File: src/rtl/instr_fetch_unit.sv
// RV32 fetch stage: registered PC drives imem, fetched words queue toward decode; head valid one cycle after fetch.
// Backpressure: full queue with id_ready=0 stalls fetch and holds the PC; redirect flushes the queue and restarts fetch.
module instr_fetch_unit #(
  parameter logic [31:0] RESET_PC   = 32'h0000_0000,
  parameter int          IMEM_BYTES = 32,
  parameter int          DEPTH      = 2
) (
  input  logic        clk,
  input  logic        reset,
  output logic [31:0] imem_addr,
  input  logic [31:0] imem_rdata,
  input  logic        redirect_valid,
  input  logic [31:0] redirect_pc,
  output logic        id_valid,
  input  logic        id_ready,
  output logic [31:0] id_instr,
  output logic [31:0] id_pc,
  output logic [31:0] id_pc_plus4,
  output logic        id_fault
);

  localparam int          PW        = $clog2(DEPTH);
  localparam int          CW        = PW + 1;
  localparam logic [31:0] LAST_ADDR = 32'(IMEM_BYTES - 4);
  localparam logic [31:0] NOP       = 32'h0000_0013;

  typedef enum logic {S_FETCH, S_HALT} state_t;

  state_t          state_q, state_d;
  logic [31:0]     pc_q, pc_d;
  logic [PW-1:0]   rd_ptr_q, rd_ptr_d, wr_ptr_q, wr_ptr_d;
  logic [CW-1:0]   count_q, count_d;
  logic [31:0]     q_pc_q    [DEPTH];
  logic [31:0]     q_pc_d    [DEPTH];
  logic [31:0]     q_instr_q [DEPTH];
  logic [31:0]     q_instr_d [DEPTH];
  logic            q_fault_q [DEPTH];
  logic            q_fault_d [DEPTH];

  logic fetch_en;
  logic fault;
  logic pop;
  logic push;

  assign fault = (pc_q[1:0] != 2'b00) || (pc_q > LAST_ADDR);
  assign pop   = (count_q != '0) && id_ready && !redirect_valid;
  assign push  = fetch_en && !redirect_valid && ((count_q != CW'(DEPTH)) || pop);

  always_ff @(posedge clk or posedge reset) begin
    if (reset) begin
      state_q <= S_FETCH;
    end else begin
      state_q <= state_d;
    end
  end

  always_comb begin
    state_d = state_q;
    if (redirect_valid) begin
      state_d = S_FETCH;
    end else if (push && fault) begin
      state_d = S_HALT;
    end
  end

  always_comb begin
    fetch_en = (state_q == S_FETCH);
  end

  always_comb begin
    pc_d      = pc_q;
    rd_ptr_d  = rd_ptr_q;
    wr_ptr_d  = wr_ptr_q;
    count_d   = count_q;
    q_pc_d    = q_pc_q;
    q_instr_d = q_instr_q;
    q_fault_d = q_fault_q;
    if (redirect_valid) begin
      pc_d     = redirect_pc;
      rd_ptr_d = '0;
      wr_ptr_d = '0;
      count_d  = '0;
    end else begin
      if (push) begin
        q_pc_d[wr_ptr_q]    = pc_q;
        q_instr_d[wr_ptr_q] = fault ? NOP : imem_rdata;
        q_fault_d[wr_ptr_q] = fault;
        wr_ptr_d            = wr_ptr_q + PW'(1);
        // A faulting fetch parks the PC on the bad address until redirected.
        if (!fault) begin
          pc_d = pc_q + 32'd4;
        end
      end
      if (pop) begin
        rd_ptr_d = rd_ptr_q + PW'(1);
      end
      if (push && !pop) begin
        count_d = count_q + CW'(1);
      end else if (pop && !push) begin
        count_d = count_q - CW'(1);
      end
    end
  end

  always_ff @(posedge clk or posedge reset) begin
    if (reset) begin
      pc_q     <= RESET_PC;
      rd_ptr_q <= '0;
      wr_ptr_q <= '0;
      count_q  <= '0;
      for (int i = 0; i < DEPTH; i++) begin
        q_pc_q[i]    <= '0;
        q_instr_q[i] <= '0;
        q_fault_q[i] <= 1'b0;
      end
    end else begin
      pc_q      <= pc_d;
      rd_ptr_q  <= rd_ptr_d;
      wr_ptr_q  <= wr_ptr_d;
      count_q   <= count_d;
      q_pc_q    <= q_pc_d;
      q_instr_q <= q_instr_d;
      q_fault_q <= q_fault_d;
    end
  end

  assign imem_addr   = pc_q;
  assign id_valid    = (count_q != '0);
  assign id_pc       = id_valid ? q_pc_q[rd_ptr_q] : 32'd0;
  assign id_pc_plus4 = id_valid ? (q_pc_q[rd_ptr_q] + 32'd4) : 32'd0;
  assign id_instr    = id_valid ? q_instr_q[rd_ptr_q] : 32'd0;
  assign id_fault    = id_valid ? q_fault_q[rd_ptr_q] : 1'b0;

endmodule

File: config.mk
export PLATFORM = asap7
export DESIGN_NAME = instr_fetch_unit
export DESIGN_NICKNAME = d
export VERILOG_FILES = /design/src/rtl/instr_fetch_unit.sv
export SDC_FILE = /design/constraint.sdc
export NUM_CORES = 1
export LEC_CHECK = 0
export BUFFER_PORTS_ARGS = -buffer_cell BUFx3_ASAP7_75t_R
export CELL_PAD_IN_SITES_DETAIL_PLACEMENT = 1
export CELL_PAD_IN_SITES_GLOBAL_PLACEMENT = 1
export CORE_ASPECT_RATIO = 2
export CORE_MARGIN = 1
export CORE_UTILIZATION = 30
export CORNER = BC
export CTS_CLUSTER_SIZE = 40
export DETAILED_ROUTE_END_ITERATION = 16
export GPL_TIMING_DRIVEN = 1
export PLACE_DENSITY = 0.64
export SLEW_MARGIN = 5
export SYNTH_ARGS = -nofsm -noshare
export SYNTH_HDL_FRONTEND = slang
export SYNTH_SLANG_ARGS = --single-unit
File: constraint.sdc
# times in ps, capacitances in fF
create_clock -name clk -period 870 [get_ports clk]
set_clock_uncertainty 15 [all_clocks]
set_input_delay 174 -clock clk [delete_from_list [all_inputs] [get_ports clk]]
set_output_delay 174 -clock clk [all_outputs]
set_load 0.5 [all_outputs]
Word-level counts from Yosys, hierarchy flattened --
Index checks and enable logic that the tools add are counted.
Cells by class: bitwise logic cells 4, multiplexer cells 33, eq/ne operators 2, reductions and logical operators 21, add/sub/neg operators 6, magnitude comparators 4
Operators by type and width (count):
- 32-bit 2-to-1 mux | 14
- 64-bit bitwise mux | 2
- 32-bit by 3-bit adder with 32-bit output, second input constant | 2
- 32-bit demux with 1-bit select | 1
- 32-bit by 5-bit > comparator with 1-bit output, second input constant | 1
- 1-bit 2-to-1 mux | 11
- 2-bit nonzero test | 5
- 1-bit logical AND | 8
- 2-bit 2-to-1 mux | 3
- 2-bit >= comparator, second input constant | 2
- 2-bit != test, second input constant | 2
- 1-bit NOT with 2-bit output | 2
- 2-bit AND reduction | 2
- 1-bit logical NOT | 3
- 3-bit nonzero test | 1
- 1-bit adder, second input constant | 2
- 2-bit by 1-bit adder with 2-bit output, second input constant | 1
- 2-bit bitwise mux | 1
- 1-bit logical OR | 2
- 2-bit by 1-bit < comparator with 1-bit output, second input constant | 1
- 1-bit NOT | 2
- 2-bit by 1-bit subtractor with 2-bit output, second input constant | 1
- 1-bit demux with 1-bit select | 1
Storage, ports and cells: output and inout bits 130, word-level logic and storage cells 81, input bits 68, register bits after elaboration 167

Depth between registers and ports, before layout --
Gate-level depths: netlist of run 1.
depth after elaboration 10, gate-level depth with buffers 9, mapped depth without buffers 6

Worst setup path after synthesis of run 1 --
OpenSTA, ideal clock, no wires.
kind reg-to-output, start point reg rd_ptr_q, end point out id_pc_plus4[28], path slack 448.8 ps, arrival time 232.2 ps, data required time 681.0 ps, buffers on the path 1, cell stages (with the launch flop) 8, cells stage by stage DFFASRHQNx1 AND2x2 AO21x1 BUFx4f OR4x2 OR4x1 XOR2x2 AND2x2
On the way: word-level cells in the longest chain between the ends 6
RTL lines:
- start: declaration | line 31 | logic [PW-1:0] rd_ptr_q, rd_ptr_d, wr_ptr_q, wr_ptr_d;
- start signal: assignment | line 118 | rd_ptr_q <= rd_ptr_d;
- 1-bit NOT with 2-bit output (implied by the code) | line 130 | assign id_pc_plus4 = id_valid ? (q_pc_q[rd_ptr_q] + 32'd4) : 32'd0;
- 32-bit 2-to-1 mux (implied by the code) (3 in series) | line 130
- 32-bit by 3-bit adder with 32-bit output | line 130
- 32-bit 2-to-1 mux | line 130
- end: declaration | line 18 | output logic [31:0] id_pc_plus4,
No other way between the ends. The select of a mux whose other input is x is not followed.

Worst setup path in the final report of run 1 --
start point reg count_q[0], end point out id_pc_plus4[1]
On the way: word-level cells in the longest chain between the ends 2
RTL lines:
- start: declaration | line 32 | logic [CW-1:0] count_q, count_d;
- start signal: assignment | line 120 | count_q <= count_d;
- 2-bit nonzero test | line 128 | assign id_valid = (count_q != '0);
- 32-bit 2-to-1 mux | line 130
No other way between the ends.

==> impl_summary.log, run 1 <==
INFO  metric number_of_ports_placed_on_the_die_boundary = approximately 200
INFO  metric crit_fanout = 34
INFO  metric min_period_over_period = between 60% and 70%
INFO  metric io_buffers = ~200
INFO  metric ir_worst_vdd = around 2.0 mV
INFO  metric cts_htree_levels = 4
INFO  metric setup_viol = 0
INFO  metric dpl-instance-area = approximately 160 µm²
INFO  metric total_power = ~920 µW
INFO  metric die_height = roughly 32 µm
INFO  metric hold_buffers = 0
INFO  metric postCtsResizedCells = 0
INFO  metric cts.repair_timing.setup_buffer_count = 0
INFO  metric numCtsBuffers = 17
INFO  metric place_congestion = ~0.55
INFO  metric worstRegToRegCells = 7
INFO  metric crit-reg2reg-capture = q_pc_q[28]$_DFFE_PP0P_
INFO  metric crit_path_end_kind = output port
INFO  metric final_max_slew_viol_count = 0
INFO  metric first_global_vias = 9,563
INFO  metric postSynth.topFlopCell = DFFASRHQNx1_ASAP7_75t_R
INFO  metric post_synth_num_cell_types = 33
INFO  metric syn-instance-count = 999
INFO  metric critical_path.n_buffers_inverters = 3
INFO  metric vias = 9,902
INFO  metric yosysWarnings = 1
INFO  metric timing_worst_slew_pin_value = roughly 280 ps
INFO  metric globalRouteOverflowTotal = 0
INFO  metric design.die.area = ~550 µm²
INFO  metric mappedNetlistArea = between 100 and 150 µm²
INFO  metric critPathRequiredTime = roughly 680 ps
INFO  metric holdPathStages = 1
INFO  metric max_slew_margin = 11.95%
INFO  metric tns = 0 ps
INFO  metric hold_slack = approximately 27 ps
INFO  metric grt_pass1_wl = approximately 5400 µm
INFO  metric cts_sinks = 167
INFO  metric max_freq = between 1.5 and 2 GHz
INFO  metric timing.critical_path.slowest_stage_cell = INVx1_ASAP7_75t_R
INFO  metric tritoncts_clock_tree = done
INFO  metric first_iter_violations = ~190
INFO  metric power.leakage = slightly above 0.09 µW
INFO  metric detail_route.drc_violations = 0
INFO  metric worst_hold_startpoint = q_instr_q[36]$_DFFE_PP0P_
INFO  metric drt_pass1_iterations = 4
INFO  metric cp_data_arrival_time = just over 400 ps
INFO  metric area_growth = 24.89%
INFO  metric dp_hpwl = 2618 µm
INFO  metric setup.reg_to_reg.worst_slack = 509 ps
INFO  metric most_frequent_standard_cell_in_the_layout_excluding_fill_and_tap_cells = BUFx3_ASAP7_75t_R
INFO  metric floorplan.rows = between 100 and 150
INFO  metric timing.critical_path.slowest_cell_delay = roughly 91 ps
INFO  metric dominant_cell_type_by_area_after_synthesis = DFFASRHQNx1_ASAP7_75t_R
INFO  metric synth-seq-area-share = between 40% and 50%
INFO  metric route.antenna.remaining_nets = 0
INFO  metric asyncSetResetFlopFracSynth = 100.0%
INFO  metric critical-path-top-delay-family = buffers and inverters
INFO  metric ctsLongestPathBuffers = 2
INFO  metric grtUsageTotal = just under 8%
INFO  metric rsz0062_at_grt = no
INFO  metric insertion_delay_to_the_later_sink_of_the_worst_skew_pair = ~61 ps
INFO  metric power_per_cell_area = around 5400 nW/µm²
INFO  metric synthDominantCellAreaShare = 46.30%
INFO  metric min_delay_worst_endpoint = q_instr_q[36]$_DFFE_PP0P_
INFO  metric drt-total-wl = 3540 µm
INFO  metric synth.avg_cell_area = around 0.14 µm²
INFO  metric critical_path.cell_chain = AND2x2 > INVx1 > BUFx3 > OA211x2 > BUFx3
INFO  metric hold_viol = 0
INFO  metric critPathLaunchType = register
INFO  metric diodes = 0
INFO  metric layout-drive-gt1-share = between 30% and 40%
INFO  metric die_w = ~17 µm
INFO  metric layout_common_cells = BUFx3_ASAP7_75t_R (201), DFFASRHQNx1_ASAP7_75t_R (167), TIEHIx1_ASAP7_75t_R (167)
INFO  metric synth_seq_cells = around 170
INFO  metric worst_reg2reg_path_startpoint = count_q[1]$_DFFE_PP0P_
INFO  metric cts.clk_slew.worst_paths = between 10 and 15 ps
INFO  metric holdCritPathClass = register to register
INFO  metric final_area = around 170 µm²
INFO  metric drt-vias-per-instance = between 6 and 7
INFO  metric cpMostUsedCell = BUFx3_ASAP7_75t_R
INFO  metric path_type_of_the_worst_setup_path = register to output port
INFO  metric start_util = between 30% and 40%
INFO  metric final_net_count = between 1,000 and 1,500
INFO  metric synth.top_cells.by_area = DFFASRHQNx1_ASAP7_75t_R (46%), AND2x2_ASAP7_75t_R (7.9%), AO21x1_ASAP7_75t_R (7.5%)
INFO  metric core_area = 451.5 µm²
INFO  metric grt_max_degree = ~120
INFO  metric post_drt_wl_per_cell = around 2.3 µm
INFO  metric final.min_clock_period = 592.8 ps
INFO  metric master_cell_of_the_clock_root_buffer = BUFx8_ASAP7_75t_R
INFO  metric run_status = finished clean
INFO  metric max_cap_violations = 0
registers in the layout, indices dropped and copies added (netlist names):
register and flops:
q_instr_q 64, state_q 1, q_pc_q 64, rd_ptr_q 1, imem_addr 32, count_q 2, wr_ptr_q 1, q_fault_q 2
where the power goes:
group / switching (µW) / internal [µW]
Sequential: 38.7 / 272
Combinational: 119 / 151
Clock: 136 / 204
synthesized netlist by cell type, types with 4 or more instances:
library cell             count
OA21x2_ASAP7_75t_R          83
XOR2x2_ASAP7_75t_R          17
OR5x1_ASAP7_75t_R            4
OAI21x1_ASAP7_75t_R          6
OR4x1_ASAP7_75t_R           19
INVx1_ASAP7_75t_R           80
DFFASRHQNx1_ASAP7_75t_R    167
OA211x2_ASAP7_75t_R         38
AND3x1_ASAP7_75t_R          11
BUFx2_ASAP7_75t_R           65
OR3x1_ASAP7_75t_R           38
AOI21x1_ASAP7_75t_R          4
AND4x1_ASAP7_75t_R           6
AND2x2_ASAP7_75t_R         123
AO21x1_ASAP7_75t_R         117
NOR2x1_ASAP7_75t_R          80
OR2x2_ASAP7_75t_R           11
NAND2x1_ASAP7_75t_R        110
through the flow:
step / setup WS [ps] / std cells / utilization, %
after floorplan: 367.0 / 1165 / -
after global placement: 349.9 / 1520 / 36.13
after detailed placement: 342.8 / 1520 / 36.13
after CTS: 275.7 / 1552 / 37.82
after global routing: 258.5 / 1552 / 37.82
final: 277.2 / 1552 / 37.82
per-layer routing:
layer | part of all wire, % | vias to the layer above | wire length [µm] | GRT usage (%)
M7 | 0 | - | 0 | 0
M6 | 0 | 0 | 0 | 0
M5 | 3.1 | 0 | 108 | 2.463
M4 | 8.1 | 74 | 288 | 2.835
M3 | 52 | 417 | 1845 | 16.83
M2 | 37 | 5669 | 1297 | 16.50
M1 | - | 3742 | - | -
worst max path at each step:
stage                      startpoint                endpoint  slack [ps]  depth (start not counted)
3_5_place_dp   count_q[0]$_DFFE_PP0P_          id_pc_plus4[1]         343                          5
3_3_place_gp   count_q[0]$_DFFE_PP0P_          id_pc_plus4[1]         350                          5
5_1_grt        count_q[0]$_DFFE_PP0P_                id_pc[1]         258                          5
2_1_floorplan                   reset  count_q[0]$_DFFE_PP0P_         367                          1
6_report       count_q[0]$_DFFE_PP0P_          id_pc_plus4[1]         277                          5
4_1_cts        count_q[0]$_DFFE_PP0P_          id_pc_plus4[1]         276                          5
final cells by class:
cell class	count	area, µm²
clock buffers	21	5.963
clock inverters	11	1.662
fillers	2723	280.8
inverters	81	3.601
multi-input cells	680	64.56
flip-flops and latches	167	63.31
well taps	222	6.474
tie cells	167	7.305
repair buffers	203	17.88
kinds of logic (layout without fill, tap and decap cells):
| kind of cell | Yosys count | in the layout | synth area share [%] |
|---|---|---|---|
| AOI/OAI and AO/OA | 253 | 253 | 18.28 |
| buffers and inverters | 151 | 316 | 6.484 |
| and+or+nand+nor | 408 | 408 | 26.67 |
| other | 1 | 167 | 0.03199 |
| DFF | 167 | 167 | 46.30 |
| xor gates and xnor gates | 19 | 19 | 2.229 |
(Power assumes the default switching activity.)
==> run 2, diff against run 1 <==
--- a/config.mk
+++ b/config.mk
@@ -5,6 +5,7 @@
 export SDC_FILE = /design/constraint.sdc
 export NUM_CORES = 1
 export LEC_CHECK = 0
+export ABC_AREA = 1
 export BUFFER_PORTS_ARGS = -buffer_cell BUFx3_ASAP7_75t_R
 export CELL_PAD_IN_SITES_DETAIL_PLACEMENT = 1
 export CELL_PAD_IN_SITES_GLOBAL_PLACEMENT = 1
@@ -15,7 +16,7 @@
 export CTS_CLUSTER_SIZE = 40
 export DETAILED_ROUTE_END_ITERATION = 16
 export GPL_TIMING_DRIVEN = 1
-export PLACE_DENSITY = 0.64
+export PLACE_DENSITY = 0.65
 export SLEW_MARGIN = 5
 export SYNTH_ARGS = -nofsm -noshare
 export SYNTH_HDL_FRONTEND = slang
==> constraint.sdc (replaced) <==
# times in ps, capacitances in fF
create_clock -name clk -period 525 [get_ports clk]
set_clock_uncertainty 15 [all_clocks]
set_input_delay 105 -clock clk [delete_from_list [all_inputs] [get_ports clk]]
set_output_delay 105 -clock clk [all_outputs]
set_load 0.5 [all_outputs]
==> run 2 against run 1 <==
Non-clock buffer count rose by 6. Critical path depth rose by 5. Sequential power rose by 100%. Global-route usage rose by 0.10 points. Largest cell class unchanged. Largest power group is now combinational logic.
==> impl_summary.log, run 2 <==
INFO  metric io_buffers = roughly 200
INFO  metric synth_seq_cells = roughly 170
INFO  metric holdPathStages = 1
INFO  metric asyncSetResetFlopFracSynth = 100.0%
INFO  metric start_util = 30.46%
INFO  metric power.leakage = 0.08850 µW
INFO  metric most_frequent_standard_cell_in_the_layout_excluding_fill_and_tap_cells = BUFx3_ASAP7_75t_R
INFO  metric diodes = 0
INFO  metric switching_share = 39.80%
INFO  metric synth.avg_cell_area = around 0.13 µm²
INFO  metric dpl-instance-area = 174.6 µm²
INFO  metric syn-instance-count = around 1,100
INFO  metric timing_worst_slew_pin_value = around 240 ps
INFO  metric route.antenna.remaining_nets = 0
INFO  metric layout_common_cells = BUFx3_ASAP7_75t_R (204), NOR2x1_ASAP7_75t_R (180), DFFASRHQNx1_ASAP7_75t_R (167), TIEHIx1_ASAP7_75t_R (167), NAND2x1_ASAP7_75t_R (156)
INFO  metric max_freq = between 1.5 and 2 GHz
INFO  metric yosysWarnings = 1
INFO  metric synth-seq-area-share = a little over two fifths
INFO  metric floorplan.rows = 115
INFO  metric synth.cells.most_frequent = NOR2x1_ASAP7_75t_R (180), DFFASRHQNx1_ASAP7_75t_R (167), NAND2x1_ASAP7_75t_R (156)
INFO  metric globalRouteOverflowTotal = 0
INFO  metric internal-power = ~1400 µW
INFO  metric cts.clk_slew.worst_paths = about 11 ps
INFO  metric crit_fanout = approximately 60
INFO  metric pwr-share-comb = about half
INFO  metric dp_hpwl = just under 3000 µm
INFO  metric final_net_count = about 1,500
INFO  metric cp_data_arrival_time = 396 ps
INFO  metric tns = 0 ps
INFO  metric grt_max_degree = 89
INFO  metric holdCritPathClass = register to register
INFO  metric area_growth = 23.22%
INFO  metric cts_htree_levels = 4
INFO  metric worstRegToRegCells = 7
INFO  metric max_cap_violations = 0
INFO  metric layout-drive-gt1-share = a little under a quarter
INFO  metric pwr-share-seq = about a quarter
INFO  metric critical_path.cell_chain = BUFx6f > OAI21x1 > NOR2x1 > NAND2x1 > NOR2x1 > NAND2x1 > NOR2x2 > NOR2x1 > NOR2x1 > BUFx3
INFO  metric post-synth-top-count-cell = NOR2x1_ASAP7_75t_R
INFO  metric post_drt_wl_per_cell = around 2.3 µm
INFO  metric vias = ~10,000
INFO  metric synth.top_cells.by_area = DFFASRHQNx1_ASAP7_75t_R (43%), NOR2x1_ASAP7_75t_R (11%), NAND2x1_ASAP7_75t_R (9.2%)
INFO  metric cpMostUsedCell = NOR2x1_ASAP7_75t_R
INFO  metric drt-total-wl = 3861 µm
INFO  metric tritoncts_clock_tree = done
INFO  metric critPathLaunchType = register
INFO  metric rsz0062_at_grt = no
INFO  metric hold_buffers = 0
INFO  metric ir_worst_vdd = ~3.3 mV
INFO  metric critical_path.n_buffers_inverters = 2
INFO  metric dpl.cell_count = 1,638
INFO  metric dominant_cell_type_by_area_after_synthesis = DFFASRHQNx1_ASAP7_75t_R
INFO  metric final_non_filler_cells = around 1,700
INFO  metric post_synth_num_cell_types = 32
INFO  metric detail_route.drc_violations = 0
INFO  metric clock_power_share = between 20% and 30%
INFO  metric timing.critical_path.slowest_stage_cell = OAI21x1_ASAP7_75t_R
INFO  metric drt_pass1_iterations = 4
INFO  metric timing.critical_path.slowest_cell_delay = 61 ps
INFO  metric drt-vias-per-instance = approximately 6.2
INFO  metric synthDominantCellAreaShare = between 40 and 50%
INFO  metric crit_path_end_kind = output port
INFO  metric first_global_vias = a little over 10,000
INFO  metric grt_pass1_wl = a little under 6000 µm
INFO  metric run_status = finished clean
INFO  metric hold_viol = 0
INFO  metric place_congestion = roughly 0.53
INFO  metric numCtsBuffers = 17
INFO  metric max_slew_margin = between 20% and 30%
INFO  metric die_height = approximately 33 µm
INFO  metric first_iter_violations = around 190
INFO  metric path_type_of_the_worst_setup_path = register to output port
INFO  metric grtUsageTotal = between 8 and 9%
INFO  metric number_of_ports_placed_on_the_die_boundary = ~200
INFO  metric core_area = between 400 and 500 µm²
INFO  metric power_per_cell_area = 12,850 nW/µm²
INFO  metric critical-path-top-delay-family = simple AND/OR/NAND/NOR gates
INFO  metric path_depth = 10
INFO  metric ctsLongestPathBuffers = 2
INFO  metric cts_sinks = 167
INFO  metric final.min_clock_period = just over 500 ps
INFO  metric final_max_slew_viol_count = 0
INFO  metric postSynth.topFlopCell = DFFASRHQNx1_ASAP7_75t_R
INFO  metric power_switching = 929.9 µW
INFO  metric cts.repair_timing.setup_buffer_count = 0
INFO  metric final_area = about 180 µm²
INFO  metric master_cell_of_the_clock_root_buffer = BUFx8_ASAP7_75t_R
INFO  metric setup_viol = 0
INFO  metric design.die.area = 590.1 µm²
INFO  metric min_period_over_period = 98.23%
INFO  metric mappedNetlistArea = around 150 µm²
INFO  metric postCtsResizedCells = 0
INFO  metric insertion_delay_to_the_later_sink_of_the_worst_skew_pair = slightly above 60 ps
INFO  metric critPathRequiredTime = 405 ps
INFO  metric die_w = 17.68 µm
## run 2: logic make-up after synthesis
logic type | count (synthesis) | synth area share, %
flip-flops | 167 | 42.89
AND/OR/NAND/NOR | 436 | 27.51
buffers and inverters | 187 | 7.439
AO/OA/AOI/OAI | 303 | 21.58
XOR/XNOR | 5 | 0.5433
other | 1 | 0.02964
## run 2: final timing paths
kind	slack, ps	startpoint	to
max	9	rd_ptr_q$_DFFE_PP0P_	id_pc_plus4[27]
min	23	imem_addr[4]$_DFFE_PP0P_	imem_addr[4]$_DFFE_PP0P_
max reg2reg	174	count_q[0]$_DFFE_PP0P_	q_instr_q[36]$_DFFE_PP0P_
min reg2reg	23	imem_addr[4]$_DFFE_PP0P_	imem_addr[4]$_DFFE_PP0P_
max in group asynchronous	330	reset	q_instr_q[48]$_DFFE_PP0P_
min in group asynchronous	49	reset	q_instr_q[26]$_DFFE_PP0P_
## run 2: per-layer routing
layer / up-vias / global-route usage, % / routed length (µm) / share of wire [%]
M1: 4017 / - / - / -
M7: - / 0 / 0 / 0
M3: 457 / 17.77 / 2070 / 54
M2: 5820 / 16.44 / 1421 / 37
M4: 66 / 2.839 / 286 / 7.4
M6: 0 / 0 / 0 / 0
M5: 0 / 1.852 / 83 / 2.1
## run 2: worst reg2reg max path: cells and delay by family (launching register included)
| family | cells | stage delay, ps |
|---|---|---|
| AND/OR/NAND/NOR | 3 | 105 |
| AO/OA/AOI/OAI | 1 | 45 |
| buffers and inverters | 3 | 117 |
| flip-flops | 1 | 54 |
## run 2: stage by stage
step	hold slack (ps)	utilization (%)	power (µW)	setup WS, ps
3_3_place_gp	22.94	36.03	1776	108.1
2_1_floorplan	21.96	-	1454	90.99
4_1_cts	23.57	37.53	2357	66.44
3_5_place_dp	23.35	36.03	1785	105.0
6_report	23.25	37.53	2337	9.307
5_1_grt	25.11	37.53	2433	11.23
## run 2: power groups by stage
stage	Clock, µW	Combinational [µW]	Sequential (µW)
floorplan	0	835	619
global placement	0	1150	629
detailed placement	0	1150	631
CTS	575	1160	624
global route	591	1210	631
finish	566	1150	622
## run 2: final cells by class
type,instances,area [µm²]
clock inverter,11,1.268
inverter,121,5.424
fill,2881,302.7
multi-input combinational,744,73.26
tap,230,6.707
sequential,167,63.31
clock buffer,21,6.022
tie,167,7.305
timing repair buffer,209,18.57
==> run 3, diff against run 2 <==
--- a/config.mk
+++ b/config.mk
@@ -7,8 +7,8 @@
 export LEC_CHECK = 0
 export ABC_AREA = 1
 export BUFFER_PORTS_ARGS = -buffer_cell BUFx3_ASAP7_75t_R
-export CELL_PAD_IN_SITES_DETAIL_PLACEMENT = 1
-export CELL_PAD_IN_SITES_GLOBAL_PLACEMENT = 1
+export CELL_PAD_IN_SITES_DETAIL_PLACEMENT = 2
+export CELL_PAD_IN_SITES_GLOBAL_PLACEMENT = 2
 export CORE_ASPECT_RATIO = 2
 export CORE_MARGIN = 1
 export CORE_UTILIZATION = 30
@@ -16,7 +16,7 @@
 export CTS_CLUSTER_SIZE = 40
 export DETAILED_ROUTE_END_ITERATION = 16
 export GPL_TIMING_DRIVEN = 1
-export PLACE_DENSITY = 0.65
+export PLACE_DENSITY = 0.75
 export SLEW_MARGIN = 5
 export SYNTH_ARGS = -nofsm -noshare
 export SYNTH_HDL_FRONTEND = slang
==> run 3 against run 2 <==
Routed wire length rose by 4.4%. Largest cell class unchanged. Critical endpoint is now id_pc_plus4[29]. Design area decreased by 0.17%. Utilization down 0.063 points. Via count increased by 2.4%. Sequential share of layout area increased by 0.059 points. Clock power hardly changed. First-iteration DRC count decreased by 15%.
==> impl_summary.log, run 3 (synthesis gave the netlist of run 2 again) <==
INFO  metric grt_max_degree = 89
INFO  metric final_non_filler_cells = approximately 1,700
INFO  metric fillers = ~3,000
INFO  metric layout-drive-gt1-share = a little under a quarter
INFO  metric critPathLaunch = rd_ptr_q$_DFFE_PP0P_
INFO  metric design.die.area = slightly below 600 µm²
INFO  metric timing_worst_slew_pin_value = 230.4 ps
INFO  metric numCtsBuffers = 17
INFO  metric dp_hpwl = a little over 3000 µm
INFO  metric tritoncts_clock_tree = done
INFO  metric route.antenna.remaining_nets = 0
INFO  metric area_growth = 23.02%
INFO  metric final_net_count = approximately 1,500
INFO  metric drt-total-wl = 4030 µm
INFO  metric critPathLaunchType = register
INFO  metric worst_hold_startpoint = imem_addr[4]$_DFFE_PP0P_
INFO  metric grtUsageTotal = 8.392%
INFO  metric vias = approximately 11,000
INFO  metric io_buffers = 197
INFO  metric hold_viol = 0
INFO  metric path_type_of_the_worst_setup_path = register to output port
INFO  metric setup.reg_to_reg.worst_slack = about 170 ps
INFO  metric worstRegToRegCells = 7
INFO  metric most_frequent_standard_cell_in_the_layout_excluding_fill_and_tap_cells = BUFx3_ASAP7_75t_R
INFO  metric crit_fanout = 63
INFO  metric cts_htree_levels = 4
INFO  metric layout_common_cells = BUFx3_ASAP7_75t_R (204), NOR2x1_ASAP7_75t_R (180), DFFASRHQNx1_ASAP7_75t_R (167), TIEHIx1_ASAP7_75t_R (167), NAND2x1_ASAP7_75t_R (156)
INFO  metric path_depth = 10
INFO  metric cpMostUsedCell = NOR2x1_ASAP7_75t_R
INFO  metric run_status = finished clean
INFO  metric worst_reg2reg_path_startpoint = count_q[0]$_DFFE_PP0P_
INFO  metric max_cap_violations = 0
INFO  metric start_util = 30.46%
INFO  metric total_power = roughly 2300 µW
INFO  metric critPathRequiredTime = just over 400 ps
INFO  metric die_height = 33.37 µm
INFO  metric dpl.cell_count = 1,638
INFO  metric detail_route.drc_violations = 0
INFO  metric first_iter_violations = approximately 170
INFO  metric setup_viol = 0
INFO  metric final.min_clock_period = 498.3 ps
INFO  metric place_congestion = about 0.55
INFO  metric insertion_delay_to_the_later_sink_of_the_worst_skew_pair = 62 ps
INFO  metric tns = 0 ps
INFO  metric critical_path.n_buffers_inverters = 3
INFO  metric number_of_ports_placed_on_the_die_boundary = between 150 and 200
INFO  metric critical-path-top-delay-family = simple AND/OR/NAND/NOR gates
INFO  metric ctsLongestPathBuffers = 2
INFO  metric holdCritPathClass = register to register
INFO  metric cts.clk_slew.worst_paths = between 10 and 15 ps
INFO  metric cts_sinks = approximately 170
INFO  metric power_per_cell_area = ~13,000 nW/µm²
INFO  metric critical_path.cell_chain = BUFx6f > OAI21x1 > NOR2x1 > NAND2x1 > NOR2x1 > NAND2x1 > INVx1 > AOI21x1 > NOR2x1 > BUFx3
INFO  metric core_area = ~480 µm²
INFO  metric cts.repair_timing.setup_buffer_count = 0
INFO  metric drt_pass1_iterations = 3
INFO  metric globalRouteOverflowTotal = 0
INFO  metric diodes = 0
INFO  metric wire_length_the_detailed_router_placed_on_m2 = 1456 µm
INFO  metric final_max_slew_viol_count = 0
INFO  metric max_slew_margin = approximately 28%
INFO  metric timing.critical_path.slowest_cell_delay = between 50 and 60 ps
INFO  metric floorplan.rows = around 120
INFO  metric hold_buffers = 0
INFO  metric rsz0062_at_grt = no
INFO  metric timing.critical_path.slowest_stage_cell = OAI21x1_ASAP7_75t_R
INFO  metric post_drt_wl_per_cell = about 2.4 µm
INFO  metric postCtsResizedCells = 0
INFO  metric die_w = roughly 18 µm
INFO  metric first_global_vias = roughly 11,000
INFO  metric grt_pass1_wl = slightly above 6000 µm
INFO  metric max_freq = about 2 GHz
INFO  metric min_period_over_period = between 90% and 100%
INFO  metric wl_m4 = 265 µm
INFO  metric master_cell_of_the_clock_root_buffer = BUFx8_ASAP7_75t_R
INFO  metric cp_data_arrival_time = 378 ps
INFO  metric routed-wl-m3 = approximately 2200 µm
INFO  metric power.leakage = about 0.088 µW
INFO  metric crit-reg2reg-capture = q_instr_q[32]$_DFFE_PP0P_
INFO  metric crit_path_end_kind = output port
INFO  metric ir_worst_vdd = roughly 3.6 mV
INFO  metric critPathCapture = id_pc_plus4[29]
INFO  metric drt-vias-per-instance = around 6.4
-- run 3: cell count changes in the layout (fill, tap and decap cells not counted), sizes merged --
cell,change
BUF,+1
INV,-1
CKINVDC,-1
-- run 3: metal layers --
metal	GRT usage, %	vias up	share of wire (%)
M1	-	4016	-
M2	16.76	6118	36
M3	18.84	409	54
M4	2.780	70	6.6
M5	2.161	0	2.8
M6	0	0	0
M7	0	-	0
-- run 3: worst min-delay path by stage --
stage / to / slack [ps] / cells after the start
6_report: imem_addr[4]$_DFFE_PP0P_ / 25 / 1
5_1_grt: imem_addr[4]$_DFFE_PP0P_ / 26 / 1
4_1_cts: imem_addr[4]$_DFFE_PP0P_ / 25 / 1
3_5_place_dp: imem_addr[4]$_DFFE_PP0P_ / 25 / 1
3_3_place_gp: imem_addr[4]$_DFFE_PP0P_ / 23 / 1
2_1_floorplan: imem_addr[4]$_DFFE_PP0P_ / 22 / 1
-- run 3: where the power goes --
group | leakage (µW) | switching (µW) | total (µW) | internal [µW]
combinational | 0.0634 | 607 | 1140 | 538
clock | 0.00676 | 217 | 563 | 346
sequential | 0.0183 | 102 | 625 | 523
-- run 3: area by class of cell --
class / count / area [µm²] / share of cell area, %
Tie cell: 167 / 7.305 / 4.023
Inverter: 121 / 5.424 / 2.987
Multi-Input combinational cell: 744 / 73.26 / 40.35
Clock buffer: 22 / 6.197 / 3.413
Sequential cell: 167 / 63.31 / 34.87
Timing Repair Buffer: 209 / 18.57 / 10.23
Tap cell: 230 / 6.707 / 3.694
Clock inverter: 9 / 0.7873 / 0.4336
-- run 3: through the flow --
stage          cell area (µm²)  utilization [%]  worst slack, ps  hold WS (ps)
2_1_floorplan            154.9                -            90.99         21.96
3_3_place_gp             174.6            36.03            99.97         23.20
3_5_place_dp             174.6            36.03            96.84         24.75
4_1_cts                  181.6            37.47            61.87         24.93
5_1_grt                  181.6            37.47            22.52         26.10
6_report                 181.6            37.47            26.69         24.52
